===== src/rtl/fir_coeff_loader.sv =====
// fir_coeff_loader
//   Receives a set of NUM_TAPS signed coefficients over a valid/ready stream
//   into a shadow register and commits the complete set to the coeff bus in a
//   single cycle. The coeff bus therefore never shows a partially loaded set.
//
//   Optional feature macro: COEFF_CHECKSUM_EN
//     - When defined, one extra checksum word follows the taps.
//     - The set commits only if (sum of taps + checksum) mod 2^COEFF_WIDTH == 0.
//     - Otherwise the sticky error flag is set.
//
// Ports
//   clk          rising-edge clock
//   rst_n        asynchronous active-low reset
//   load_start   one-cycle request to (re)start loading a set
//   coeff_in     incoming coefficient word
//   coeff_valid  coeff_in valid this cycle
//   coeff_ready  loader accepts a word this cycle (LOAD only)
//   coeff        committed flat coefficient bus; the first word is in the MSBs
//   busy         load in progress (LOAD / CHECK)
//   done         one-cycle pulse in the cycle the new set appears on coeff
//   error        sticky checksum failure; cleared by load_start
module fir_coeff_loader #(
    parameter int COEFF_WIDTH = 8,
    parameter int NUM_TAPS    = 4
) (
    input  logic                            clk,
    input  logic                            rst_n,
    input  logic                            load_start,
    input  logic [COEFF_WIDTH-1:0]          coeff_in,
    input  logic                            coeff_valid,
    output logic                            coeff_ready,
    output logic [NUM_TAPS*COEFF_WIDTH-1:0] coeff,
    output logic                            busy,
    output logic                            done,
    output logic                            error
);

    localparam int CNT_W = $clog2(NUM_TAPS + 1);
`ifdef COEFF_CHECKSUM_EN
    localparam int LAST_IDX = NUM_TAPS;      // the checksum word follows the taps
`else
    localparam int LAST_IDX = NUM_TAPS - 1;
`endif

`ifdef COEFF_CHECKSUM_EN
    typedef enum logic [1:0] {S_IDLE, S_LOAD, S_CHECK, S_COMMIT} state_t;
    logic [COEFF_WIDTH-1:0] sum_q;
    logic                   err_q;
`else
    typedef enum logic [1:0] {S_IDLE, S_LOAD, S_COMMIT} state_t;
`endif

    state_t                          state_q;
    logic [CNT_W-1:0]                cnt_q;
    logic [NUM_TAPS*COEFF_WIDTH-1:0] shadow_q, shadow_d, coeff_q;
    logic                            ready_q, busy_q, done_q;
    logic                            last_xfer;

    // The shadow image with the current word merged into slot cnt_q.
    // Tap i lives at bit (NUM_TAPS-1-i)*W, so the first word lands in the MSBs.
    // The checksum index (cnt_q == NUM_TAPS) matches no slot, so the checksum
    // word is not stored in the shadow.
    always_comb begin
        shadow_d = shadow_q;
        for (int i = 0; i < NUM_TAPS; i++)
            if (cnt_q == CNT_W'(i))
                shadow_d[(NUM_TAPS-1-i)*COEFF_WIDTH +: COEFF_WIDTH] = coeff_in;
    end

    assign last_xfer = (cnt_q == CNT_W'(LAST_IDX));

    always_ff @(posedge clk or negedge rst_n) begin
        if (!rst_n) begin
            state_q  <= S_IDLE;
            cnt_q    <= '0;
            shadow_q <= '0;
            coeff_q  <= '0;
            ready_q  <= 1'b0;
            busy_q   <= 1'b0;
            done_q   <= 1'b0;
`ifdef COEFF_CHECKSUM_EN
            sum_q    <= '0;
            err_q    <= 1'b0;
`endif
        end else begin
            done_q <= 1'b0;
            // load_start has the same effect from every state.
            // - From LOAD or CHECK it discards the partial set.
            // - From COMMIT it follows a commit that has already landed.
            if (load_start) begin
                state_q  <= S_LOAD;
                cnt_q    <= '0;
                shadow_q <= '0;
                ready_q  <= 1'b1;
                busy_q   <= 1'b1;
`ifdef COEFF_CHECKSUM_EN
                sum_q    <= '0;
                err_q    <= 1'b0;
`endif
            end else begin
                case (state_q)
                    S_LOAD: if (coeff_valid) begin
                        shadow_q <= shadow_d;
                        cnt_q    <= cnt_q + 1'b1;
`ifdef COEFF_CHECKSUM_EN
                        sum_q    <= sum_q + coeff_in;
                        if (last_xfer) begin
                            state_q <= S_CHECK;
                            ready_q <= 1'b0;
                        end
`else
                        // The commit is registered on entry to COMMIT.
                        // coeff and done therefore appear together in the
                        // cycle after the last transfer.
                        if (last_xfer) begin
                            state_q <= S_COMMIT;
                            coeff_q <= shadow_d;
                            done_q  <= 1'b1;
                            ready_q <= 1'b0;
                            busy_q  <= 1'b0;
                        end
`endif
                    end
`ifdef COEFF_CHECKSUM_EN
                    S_CHECK: begin
                        busy_q <= 1'b0;
                        if (sum_q == '0) begin
                            state_q <= S_COMMIT;
                            coeff_q <= shadow_q;
                            done_q  <= 1'b1;
                        end else begin
                            state_q <= S_IDLE;
                            err_q   <= 1'b1;
                        end
                    end
`endif
                    S_COMMIT: state_q <= S_IDLE;
                    default:  state_q <= S_IDLE;
                endcase
            end
        end
    end

    assign coeff_ready = ready_q;
    assign busy        = busy_q;
    assign done        = done_q;
    assign coeff       = coeff_q;
`ifdef COEFF_CHECKSUM_EN
    assign error       = err_q;
`else
    assign error       = 1'b0;
`endif

endmodule


===== config.mk =====
export PLATFORM = ihp-sg13g2
export DESIGN_NAME = fir_coeff_loader
export DESIGN_NICKNAME = d
export VERILOG_FILES = /design/src/rtl/fir_coeff_loader.sv
export SDC_FILE = /design/constraint.sdc
export NUM_CORES = 1
export LEC_CHECK = 0
export BUFFER_PORTS_ARGS = -buffer_cell sg13g2_buf_2
export CORE_MARGIN = 17
export CORE_UTILIZATION = 30
export CTS_CLUSTER_SIZE = 7
export DETAILED_ROUTE_END_ITERATION = 16
export MAX_ROUTING_LAYER = Metal4
export PLACE_DENSITY = 0.59
export RECOVER_POWER = 50
export SLEW_MARGIN = 20
export SYNTH_ARGS = -nofsm -noshare
export SYNTH_HDL_FRONTEND = slang
export SYNTH_SLANG_ARGS = --single-unit

===== constraint.sdc =====
create_clock -name clk -period 1.2 [get_ports clk]
set_input_delay 0.24 -clock clk [delete_from_list [all_inputs] [get_ports clk]]
set_output_delay 0.24 -clock clk [all_outputs]
set_load 0.02 [all_outputs]

==> results by group <==
Floorplanning
  • Core area: 0.0160 mm^2
  • Tapcells: 0
  • Row cnt: 33
  • Initial Util: 31.0%
  • Io pins: 48
  • Die area: 0.0264 mm^2
  • Die Wd: 163 um
  • Die Span Y: 163 um

Synth
  • Share of the synthesized area in the top cell type: 62.2%
  • Avg Inst Size Synth: 24.0 um^2
  • YS warnings: 1
  • Top cells by area, synth: dfrbpq_1 62%, mux2_1 20%, nor2b_1 4.8%
  • Yosys top cell by area: dfrbpq_1
  • Synthesized flop and latch total: 63
  • Net Count, Synth: 219
  • Distinct cells, synth: 24
  • Cell count after synthesis: 207
  • Cell Area, Synth: 0.00496 mm^2
  • Sequential fraction of the synthesis area: 62.2%

Timing
  • Final Skew: 0.00404 ns
  • RSZ-0062 raised after global routing: no
  • Count of final setup violators: 0
  • Final Hold Vio Count: 0
  • Post-layout minimum cycle time: 1.06 ns
  • Post-route worst setup slack: 0.141 ns
  • Fin Setup TNS: 0 ns
  • Fin Hold WS: 0.113 ns
  • F_max: 944 MHz
  • Max-fanout violation count: 1
  • Slew headroom: 89.2%
  • Slew Limit Fails: 0
  • Period utilization: 88.2%
  • Worst-margin pin slew: 0.272 ns

Run status
  • Failing checks: fanout limit
  • Status: finished with violations

Worst setup path
  • Worst Path Arrival: 1.27 ns
  • Required @ worst endpoint: 1.41 ns
  • Worst Reg-to-Reg Cells: 5
  • Crit Path Category: register to register
  • Worst-path maximum fanout: 8
  • Critical path startpoint category: register
  • CP endpoint kind: register

Clocking
  • CTS Root Cell: buf_4
  • CTS max path bufs: 2
  • Worst-path clk slew: 0.03 ns
  • Clk Latency, worst-skew pair: 0.32 ns
  • Sink Count: 63
  • Cts hold-fix bufs: 0
  • # Post-CTS Setup Buffers: 0
  • Cts bufs inserted: 17
  • CTS tree: done
  • # H-tree levels: 4
  • CTS resizes: 0

Drt
  • Post-DR vias/cell: 5.71
  • Initial DRC count: 71
  • Post-DRT Antenna Nets: 0
  • Via total after detailed routing: 1655
  • 1st-pass router iterations: 4
  • WL final: 8180 um
  • Post-route DRC: 0
  • Routed wire per std cell: 28.2 um

Power and ir drop
  • Switching part of the total: 15.7%
  • Design Power: 4950 uW
  • Worst IR Drop VDD: 4.44 mV
  • Int Power: 4170 uW
  • Sequential share of power: 61.4%
  • Logic pwr share: 7.2%
  • Power Density: 843 mW/mm^2
  • Switching power: 779 uW
  • Portion of total power attributed to the clock network: 31.4%
  • Leak: 0.667 uW

Global routing
  • Overflow after GRT: 0
  • Total track usage: 6.29%
  • Vias in the first global route: 1870
  • Initial antenna violation count: 0
  • First-pass GRT wire length: 12800 um
  • Largest net degree at the start of global routing: 17

Worst hold path
  • Worst hold path type: primary input to register
  • WHS Path Cells: 2

Cells and area
  • Share of layout cells above drive strength 1: 21.7%
  • N_diodes: 0
  • FILL cells: 994
  • Most common cell after layout, fill and taps aside: dfrbpq_1
  • NumNets Final: 303
  • Commonest non-fill, non-tap cells in the layout: 63 x dfrbpq_1, 56 x mux2_1, 40 x buf_1, 34 x buf_2, 26 x nor2b_1
  • Area Growth Syn to Fin: 18.5%

Place
  • Final GP Congestion: 0.607
  • Setup slack at placement: 0.0280 ns
  • DP HPWL: 6330 um
  • Port bufs: 46

Flow run
  • Max_cap viols: 0
==> worst paths after layout <==
path / startpoint / slack [ns] / to
setup / recovery: cnt_q[0] / 0.14 / coeff[27]
hold / removal: coeff_in[3] / 0.11 / coeff[3]
setup reg to reg: cnt_q[0] / 0.14 / coeff[27]
hold reg to reg: shadow_q[30] / 0.31 / coeff[30]
max in group asynchronous: rst_n / 0.53 / coeff[17]
min in group asynchronous: rst_n / 0.16 / shadow_q[31]
==> final cells by class <==
type	instances	area [um^2]	area share, %
flip-flops and latches	63	3090	52.5
inverters	9	49.0	0.834
clock buffers	17	392	6.67
multi-input cells	119	1640	27.9
clock inverters	1	5.44	0.0926
repair buffers	80	695	11.8
tie cells	1	7.26	0.124
==> layer usage <==
layer / vias to the layer above / wire length [um] / GRT usage, %
Metal5: - / 0 / -
Metal4: 0 / 37 / 0
Metal3: 8 / 3850 / 7.64
Metal2: 732 / 4280 / 10.8
Metal1: 915 / - / -
==> cells in the mapped netlist <==
library cell / number
nand2b_1: 3
o21ai_1: 2
nand4_1: 2
tielo: 1
nand2_1: 1
nor2_1: 9
a21o_1: 2
nor4_2: 2
nor3_2: 1
buf_4: 2
buf_2: 2
inv_1: 9
or4_2: 1
nor2b_1: 26
a21oi_1: 9
nor2b_2: 1
nand3b_1: 1
mux2_1: 56
xnor2_1: 1
buf_8: 3
dfrbpq_1: 63
nor4_1: 1
buf_1: 8
or3_2: 1
==> state kept, by name, summed over array words and instances (netlist names) <==
register and cells:
busy 1, shadow_q 24, coeff 32, state_q 2, cnt_q 3, done 1
==> critical path, stage by stage (launching register included) <==
cell      delay, ns
dfrbpq_1       0.20
nand2_1        0.11
nor4_2         0.18
buf_4          0.17
buf_4          0.13
mux2_1         0.16
==> power groups by stage <==
stage / sequential, uW / combinational (uW) / clock (uW)
after detailed placement: 3070 / 375 / 0
after CTS: 3040 / 376 / 1590
after global placement: 3070 / 372 / 0
final: 3040 / 356 / 1560
after global routing: 3050 / 389 / 1690
after floorplan: 3110 / 170 / 0
==> stage by stage <==
stage	utilization (%)	area (um^2)	cells
final	36.7	5880	290
after global routing	36.7	5880	290
after CTS	37.1	5930	290
after detailed placement	34.6	5530	272
after global placement	34.6	5530	272
after floorplan	-	4960	207
==> kinds of logic (layout without fill, tap and decap cells) <==
kind of cell	Yosys count	in the layout	synth area share, %
mux	56	56	20.5
compound gates	13	13	2.52
buf+inv	24	107	4.54
flops	63	63	62.2
other cells	1	1	0.146
xor+xnor	1	1	0.293
simple gates	49	49	9.77
No activity file was read; power rests on OpenSTA's default activity.
